File: src/rtl/uart_pkg.sv
// Shared UART definitions: receiver state encoding and the default bit period.
package uart_pkg;

    typedef enum logic [2:0] {
        IDLE,
        START,
        DATA,
        STOP,
        BREAK
    } uart_rx_state_t;

    // 100 MHz system clock at 115200 baud.
    localparam int DEFAULT_CYCLES_PER_BIT = 868;

endpackage

File: src/rtl/synchronizer2.sv
// Two-flop bit synchronizer for asynchronous inputs, with a selectable reset value.
module synchronizer2 #(
    parameter logic RESET_VALUE = 1'b0
) (
    input  logic clock,
    input  logic reset,
    input  logic d,
    output logic q
);

    logic meta;

    always_ff @(posedge clock or negedge reset) begin
        if (!reset) begin
            meta <= RESET_VALUE;
            q    <= RESET_VALUE;
        end else begin
            meta <= d;
            q    <= meta;
        end
    end

endmodule

File: src/rtl/uart_receiver.sv
// 8N1 UART receiver: mid-bit sampling of the synchronized line, one-cycle byte and
// framing-error strobes, and a BREAK state that ignores a held-low line.
module uart_receiver
    import uart_pkg::*;
#(
    parameter int CYCLES_PER_BIT = DEFAULT_CYCLES_PER_BIT
) (
    input  logic           clock,
    input  logic           reset,
    input  logic           rxd,
    output logic           rx_ready,
    output logic [7:0]     rdata,
    output logic           ferr,
    output logic           busy,
    output uart_rx_state_t state
);

    localparam int CNT_W = $clog2(CYCLES_PER_BIT);
    // Counters count down to zero, so loads are one less than the interval.
    localparam logic [CNT_W-1:0] HALF_LOAD = CNT_W'(CYCLES_PER_BIT / 2 - 1);
    localparam logic [CNT_W-1:0] BIT_LOAD  = CNT_W'(CYCLES_PER_BIT - 1);

    generate
        if (CYCLES_PER_BIT < 4) begin : g_bad_cycles_per_bit
            $error("uart_receiver: CYCLES_PER_BIT must be >= 4");
        end
    endgenerate

    logic rxs;
    logic rxs_prev;

    synchronizer2 #(
        .RESET_VALUE (1'b1)
    ) u_rxd_sync (
        .clock (clock),
        .reset (reset),
        .d     (rxd),
        .q     (rxs)
    );

    uart_rx_state_t   state_q, state_n;
    logic [CNT_W-1:0] cnt_q, cnt_n;
    logic [2:0]       bit_q, bit_n;
    logic [7:0]       shift_q, shift_n;
    logic [7:0]       rdata_q, rdata_n;
    logic             rx_ready_q, rx_ready_n;
    logic             ferr_q, ferr_n;
    logic             busy_q, busy_n;
    logic             cnt_zero;

    always_ff @(posedge clock or negedge reset) begin
        if (!reset) begin
            state_q    <= IDLE;
            cnt_q      <= '0;
            bit_q      <= '0;
            shift_q    <= '0;
            rdata_q    <= '0;
            rx_ready_q <= 1'b0;
            ferr_q     <= 1'b0;
            busy_q     <= 1'b0;
            rxs_prev   <= 1'b1;
        end else begin
            state_q    <= state_n;
            cnt_q      <= cnt_n;
            bit_q      <= bit_n;
            shift_q    <= shift_n;
            rdata_q    <= rdata_n;
            rx_ready_q <= rx_ready_n;
            ferr_q     <= ferr_n;
            busy_q     <= busy_n;
            rxs_prev   <= rxs;
        end
    end

    assign cnt_zero = (cnt_q == '0);

    always_comb begin
        state_n    = state_q;
        cnt_n      = cnt_q;
        bit_n      = bit_q;
        shift_n    = shift_q;
        rdata_n    = rdata_q;
        rx_ready_n = 1'b0;
        ferr_n     = 1'b0;
        busy_n     = busy_q;

        case (state_q)
            IDLE: begin
                if (rxs_prev && !rxs) begin
                    cnt_n   = HALF_LOAD;
                    state_n = START;
                end
            end

            START: begin
                if (!cnt_zero) begin
                    cnt_n = cnt_q - CNT_W'(1);
                end else if (!rxs) begin
                    busy_n  = 1'b1;
                    bit_n   = '0;
                    cnt_n   = BIT_LOAD;
                    state_n = DATA;
                end else begin
                    // Line back high at mid start bit: treat as a glitch.
                    state_n = IDLE;
                end
            end

            DATA: begin
                if (!cnt_zero) begin
                    cnt_n = cnt_q - CNT_W'(1);
                end else begin
                    shift_n = {rxs, shift_q[7:1]};
                    cnt_n   = BIT_LOAD;
                    if (bit_q == 3'd7) begin
                        state_n = STOP;
                    end else begin
                        bit_n = bit_q + 3'd1;
                    end
                end
            end

            STOP: begin
                if (!cnt_zero) begin
                    cnt_n = cnt_q - CNT_W'(1);
                end else begin
                    busy_n = 1'b0;
                    if (rxs) begin
                        rdata_n    = shift_q;
                        rx_ready_n = 1'b1;
                        state_n    = IDLE;
                    end else begin
                        ferr_n  = 1'b1;
                        state_n = BREAK;
                    end
                end
            end

            BREAK: begin
                // A held-low line must go high before a new start edge can count.
                if (rxs) begin
                    state_n = IDLE;
                end
            end

            default: begin
                state_n = IDLE;
            end
        endcase
    end

    assign rx_ready = rx_ready_q;
    assign rdata    = rdata_q;
    assign ferr     = ferr_q;
    assign busy     = busy_q;
    assign state    = state_q;

endmodule

File: config.mk
export PLATFORM = asap7
export DESIGN_NAME = uart_receiver
export DESIGN_NICKNAME = d
export VERILOG_FILES = /design/src/rtl/uart_pkg.sv /design/src/rtl/synchronizer2.sv /design/src/rtl/uart_receiver.sv
export SDC_FILE = /design/constraint.sdc
export NUM_CORES = 1
export LEC_CHECK = 0
export ABC_AREA = 1
export BUFFER_PORTS_ARGS = -buffer_cell BUFx2_ASAP7_75t_R
export CORE_MARGIN = 1.2
export CORE_UTILIZATION = 38
export CORNER = TC
export CTS_CLUSTER_SIZE = 40
export DETAILED_ROUTE_END_ITERATION = 10
export PLACE_DENSITY_LB_ADDON = 0.08
export SYNTH_ARGS = -nofsm -noshare
export SYNTH_HDL_FRONTEND = slang
export SYNTH_SLANG_ARGS = --single-unit
File: constraint.sdc
# times in ps, capacitances in fF
create_clock -name clock -period 350 [get_ports clock]
set_clock_uncertainty 20 [all_clocks]
set_input_delay 70 -clock clock [delete_from_list [all_inputs] [get_ports clock]]
set_output_delay 70 -clock clock [all_outputs]
set_load 1 [all_outputs]
==> metrics, run 1 <==
status completed; post-place instance area ~36 um^2; max-slew violation count 0; die width roughly 11 um; syn avg cell area approximately 0.14 um^2; main flop type after synthesis DFFASRHQNx1; Power Density between 10000 and 15000 nW/um^2; nets 280; worst setup path category flip-flop to flip-flop; Finish-stage setup viols 0; Max-Cap Viols 0; CTS Buf Count 5; drt first pass iters 3; share of cells above drive strength 1 18.7%; Skew-Pair Late Insertion Delay 55 ps; clk sinks 38; #FFs+latches synth 38; CTS clock-pin slew for the worst setup and hold paths approximately 41 ps; area leader, netlist DFFASRHQNx1; RSZ-0062 raised after global routing no; leakage ~24 nW; reg2reg start cnt_q[1]; Vias between 1500 and 2000; DR DRC count 0; I/O pins 17; Crit Path Max Fanout 14; Fmax 3020 MHz; Die Area approximately 130 um^2; Vias/cell 5.51; Setup Buffers After CTS 0; setup TNS 0 ps; Slew headroom ~60%; combinational fraction of design power 51.1%; switch share 48.4%; reg2reg setup slack about 19 ps; post-layout util approximately 45%; Synth top area share 46.1%; Flop pwr share 33.1%; CP Capture Type flip-flop; total track usage between 5 and 6%; sw power between 150 and 200 uW; Final Cell Area 36.4 um^2; Routed WL per cell ~1.4 um; ANT nets after route 0; Req. time, crit path about 380 ps; initial DRC count 30; Setup crit end shift_q[7]; Distinct cells, synth 25; part of the cycle the worst path needs 94.5%; synth top area cells DFFASRHQNx1 46%, OAI21x1 12%, NAND2x1 8.4%; GPL Wtd Cong between 0.5 and 0.6; CTS tree built; largest net degree at the start of global routing 28; min Tclk post-route between 300 and 400 ps; FF-to-FF End shift_q[7]; Initial Utilization about two fifths; number of warnings issued by yosys 1; routed wire length a little under 500 um; crit path DAT ~360 ps; htree depth 2; R2R cell count 7; Worst setup SP type flip-flop; row cnt 33; CP startpoint cnt_q[1]; Die H around 11 um; synth-to-layout area growth 16.7%; most common cell in the netlist DFFASRHQNx1; vias in the first global route ~1700; Clk pwr share between 10% and 20%; worst hold path type primary input to async pin; Async SR Flop Fraction 100%; global route overflow 0; IO Port Bufs 16; final hold violations 0; Filler cells between 400 and 500; VDD IR max 3.26 mV; top cells by count, synth 38 x DFFASRHQNx1, 33 x INVx1, 33 x OAI21x1, 30 x NAND2x1, 15 x NOR2x1; # diodes 0; sequential share of the synthesized area 46.1%; CTS max path bufs 2; first-pass GRT wire length roughly 860 um; mapped cell area roughly 31 um^2; HPWL after detailed placement between 300 and 400 um; worst slew pin tran 127 ps; internal power 212 uW; CTS root buf BUFx2; core area roughly 80 um^2; Syn Inst Count 216
-- metal layers --
layer	part of all wire (%)	routed length (um)	global-route usage, %
M7	0	0	0
M6	0	0	0
M5	2.2	11	1.39
M4	5.9	29	1.68
M3	44	215	8.42
M2	48	237	13.3
-- how the worst min path moves through the flow --
stage	start	endpoint	slack, ps	depth (start not counted)
2_1_floorplan	reset	rxs_prev	23	0
3_3_place_gp	u_rxd_sync.meta	u_rxd_sync.q	27	1
3_5_place_dp	u_rxd_sync.meta	u_rxd_sync.q	27	1
4_1_cts	rxd	u_rxd_sync.meta	4	2
5_1_grt	rxd	u_rxd_sync.meta	1	2
6_report	reset	rdata[4]	6	1
-- cell type report --
type | instances | area [um^2] | area share [%]
Tap cell | 66 | 1.92 | 5.28
Timing Repair Buffer | 24 | 1.85 | 5.08
Clock inverter | 3 | 0.248 | 0.680
Clock buffer | 5 | 0.365 | 1.00
Multi-Input combinational cell | 136 | 14.5 | 39.7
Sequential cell | 38 | 14.4 | 39.5
Tie cell | 38 | 1.66 | 4.56
Inverter | 34 | 1.50 | 4.12
-- metrics by stage --
step	cells	hold WS (ps)	power, mW	setup slack, ps
floorplan	253	23.3	0.323	41.7
global placement	335	26.8	0.352	33.1
detailed placement	335	27.3	0.352	29.2
CTS	344	4.17	0.417	20.1
global route	344	1.31	0.434	4.41
finish	344	5.81	0.412	19.1
-- worst max-delay path, stage by stage, from the launching register on --
cell	delay, ps
DFFASRHQNx1	84
NAND2x2	30
NOR2x2	27
NAND2x2	28
NOR2x2	25
BUFx3	36
NAND2x1	50
OAI21x1	18
-- timing repair --
action,CTS,global route
gates resized for setup,0,0
hold buffers,1,0
endpoints found under the hold margin,1,0
endpoints found under the setup margin,0,0
-- kinds of logic after synthesis --
logic type | count (synthesis) | share of synthesized area [%]
flops | 38 | 46.1
compound gates | 62 | 22.1
other cells | 1 | 0.140
buf+inv | 41 | 7.38
simple gates | 71 | 22.7
xor+xnor | 3 | 1.54
-- sequential cells by signal, summed over array words and instances, names as in the netlist --
signal,cells
bit_q,3
busy,1
cnt_q,10
ferr,1
rdata,8
rx_ready,1
rxs_prev,1
shift_q,8
state,3
u_rxd_sync.meta,1
u_rxd_sync.q,1
-- power by group through the flow --
stage	Clock [mW]	Sequential, mW	Combinational (mW)
floorplan	0	0.137	0.186
CTS	0.0675	0.137	0.213
finish	0.0651	0.136	0.210
global placement	0	0.140	0.212
detailed placement	0	0.140	0.212
global route	0.0712	0.138	0.225
-- placed cells by master, fill, tap and decap left out, drive strengths merged, types with 2 or more instances in the layout --
master,instances
AND2,5
AND3,4
AO21,14
AOI21,10
BUF,29
DFFASRHQN,38
INV,37
NAND2,37
NAND3,4
NOR2,17
OA21,2
OAI21,33
OR3,4
TIEHI,38
XOR2,3
Note: power is estimated with default switching activity, not from simulation.
==> run 2: changes to the inputs <==
--- a/config.mk
+++ b/config.mk
@@ -12,6 +12,7 @@
 export CORNER = TC
 export CTS_CLUSTER_SIZE = 40
 export DETAILED_ROUTE_END_ITERATION = 10
+export GPL_TIMING_DRIVEN = 0
 export PLACE_DENSITY_LB_ADDON = 0.08
 export SYNTH_ARGS = -nofsm -noshare
 export SYNTH_HDL_FRONTEND = slang
==> metrics, run 2 (synthesis gave the netlist of run 1 again) <==
largest net degree at the start of global routing 39 (+39%); status completed; drt first pass iters 2 (-1); IO Port Bufs 16 (unchanged); Die H 11.5 um (unchanged); Vias/cell 5.51 (about the same); Initial Utilization 38.9% (unchanged); Reg area 14.4 um^2 (unchanged); VDD IR max 2.82 mV (-13%); highest cell delay on the worst timing path 81 ps (-4 ps); Req. time, crit path 364 ps (-14 ps); worst slew pin tran 170 ps (+42.6 ps); total track usage 4.81% (-0.21 points); final hold violations 0 (unchanged); CTS tree built; ANT nets after route 0 (unchanged); DR DRC count 0 (unchanged); Finish-stage setup viols 0 (unchanged); min Tclk post-route 327 ps (-3.46 ps); CTS Buf Count 5 (unchanged); RSZ-0062 raised after global routing no; HPWL after detailed placement 365 um (-5.5%); Crit Path Max Fanout 10 (-4); Routed WL per cell 1.40 um (-2.8%); row cnt 33 (unchanged); Worst path most repeated cell NAND2x2; Max-Cap Viols 0 (unchanged); Worst Path Buf+Inv 1 (unchanged); Vias 1934 (+2.1%); worst setup path category flip-flop to flip-flop; vias in the first global route 1761 (+2.2%); die width 11.5 um (unchanged); reg2reg start cnt_q[0]; FF-to-FF End rdata[7]; core area 80.4 um^2 (unchanged); max reg flops 10 (unchanged); Final Cell Area 37.5 um^2 (+2.8%); post-place instance area 35.9 um^2 (+0.53%); Slew headroom 46.9% (-13 points); hold_ws 7.72 ps (+1.91 ps); CTS clock-pin slew for the worst setup and hold paths 36 ps (-6 ps); Crit path max-delay family simple AND/OR/NAND/NOR gates; # diodes 0 (unchanged); nets 287 (+2.5%); Biggest register cnt_q; CTS root buf BUFx2; CTS max path bufs 2 (unchanged); synth-to-layout area growth 20.0%; CP Capture Type flip-flop; CP max-delay cell DFFASRHQNx1; htree depth 2 (unchanged); most frequent cells in the layout 38 x DFFASRHQNx1, 38 x TIEHIx1, 33 x INVx1, 33 x OAI21x1, 30 x NAND2x1; crit path DAT 341 ps (-17 ps); area of the multi-input gates 14.5 um^2 (unchanged); Worst Hold Path Cells 2; Die Area 131 um^2 (unchanged); first-pass GRT wire length 836 um (-2.7%); I/O pins 17 (unchanged); Fmax 3050 MHz (+1.1%); global route overflow 0 (unchanged); share of cells above drive strength 1 20.7% (+2.0 points); Final Instance Count excl. Fillers 351 (+2.0%); Hold Path Origin rxd; clk sinks 38 (unchanged); worst hold path type primary input to flip-flop; WP depth 8 (+1); R2R cell count 8 (+1); routed wire length 490 um (-0.81%); Power Density 11500 nW/um^2 (+1.4%); max-slew violation count 0 (unchanged); leakage 26.9 nW (+10%); Skew-Pair Late Insertion Delay 54 ps (about the same); part of the cycle the worst path needs 93.6% (-0.99 points); worst hold path endpoint u_rxd_sync.meta; Cells after DPL 335 (unchanged); Filler cells 454 (-0.22%); reg2reg setup slack 23 ps (+3 ps); CP Cell Sequence NAND2x2 > NOR2x2 > NAND2x2 > NOR2x2 > NAND2x2 > BUFx12f > NAND2x2 > OAI21x1; Worst setup SP type flip-flop; GPL Wtd Cong 0.526 (-2.6%); initial DRC count 33 (+10%); setup TNS 0 ps (unchanged)
==> run 2: changes by cell type in the layout (fill, tap and decap cells not counted) <==
cell     before  now
BUFx3         7    9
INVx4         2    0
BUFx2        22   25
BUFx6f        0    1
BUFx12f       0    1
BUFx10        0    2
==> run 2: area by class of cell <==
type                            count  share of cell area (%)
Multi-Input combinational cell    136                    38.6
Buffer                              7                    2.14
Tie cell                           38                    4.44
Sequential cell                    38                    38.4
Clock buffer                        7                    2.06
Inverter                           34                    4.01
Timing Repair Buffer               24                    4.94
Clock inverter                      1                   0.195
Tap cell                           66                    5.14
==> run 2: worst max path at each step <==
| stage | startpoint | endpoint | slack [ps] |
|---|---|---|---|
| finish | cnt_q[0] | rdata[7] | 23 |
| global route | cnt_q[0] | rdata[7] | 8 |
| CTS | cnt_q[1] | rdata[7] | 11 |
| detailed placement | cnt_q[1] | rdata[7] | 16 |
| global placement | cnt_q[1] | rdata[7] | 15 |
| floorplan | cnt_q[1] | rdata[7] | 42 |
==> run 2: worst reg2reg max path, stage delays in order (launching register included) <==
cell and delay [ps]:
DFFASRHQNx1 81, NAND2x2 32, NOR2x2 28, NAND2x2 30, NOR2x2 32, NAND2x2 37, BUFx12f 30, NAND2x2 11
OAI21x1 8
==> run 2: through the flow <==
step	util (%)	setup slack, ps	total power [mW]
4_1_cts	45.9	10.8	0.430
5_1_grt	46.6	8.15	0.449
3_5_place_dp	44.7	15.7	0.348
6_report	46.6	22.6	0.429
3_3_place_gp	44.7	15.1	0.347
2_1_floorplan	-	41.7	0.323
==> run 2: routing by layer <==
layer	vias to the layer above	routed length [um]	global-route usage, %
M1	780	-	-
M2	1085	227	12.3
M3	57	220	8.42
M4	12	33	1.68
M5	0	9	1.30
M6	0	0	0
M7	-	0	0
==> run 2: repair_timing <==
item | 4_1_cts | 5_1_grt
setup endpoints to repair | 0 | 1
setup buffers | 0 | 7
hold buffers | 1 | 0
hold endpoints to repair | 1 | 0
resized for setup | 0 | 0
==> run 2: where the power goes <==
part	total, mW	switching [mW]	internal, mW
Clock	0.0832	0.0436	0.0396
Sequential	0.136	0.0216	0.114
Combinational	0.210	0.131	0.0795
Total	0.429	0.196	0.233
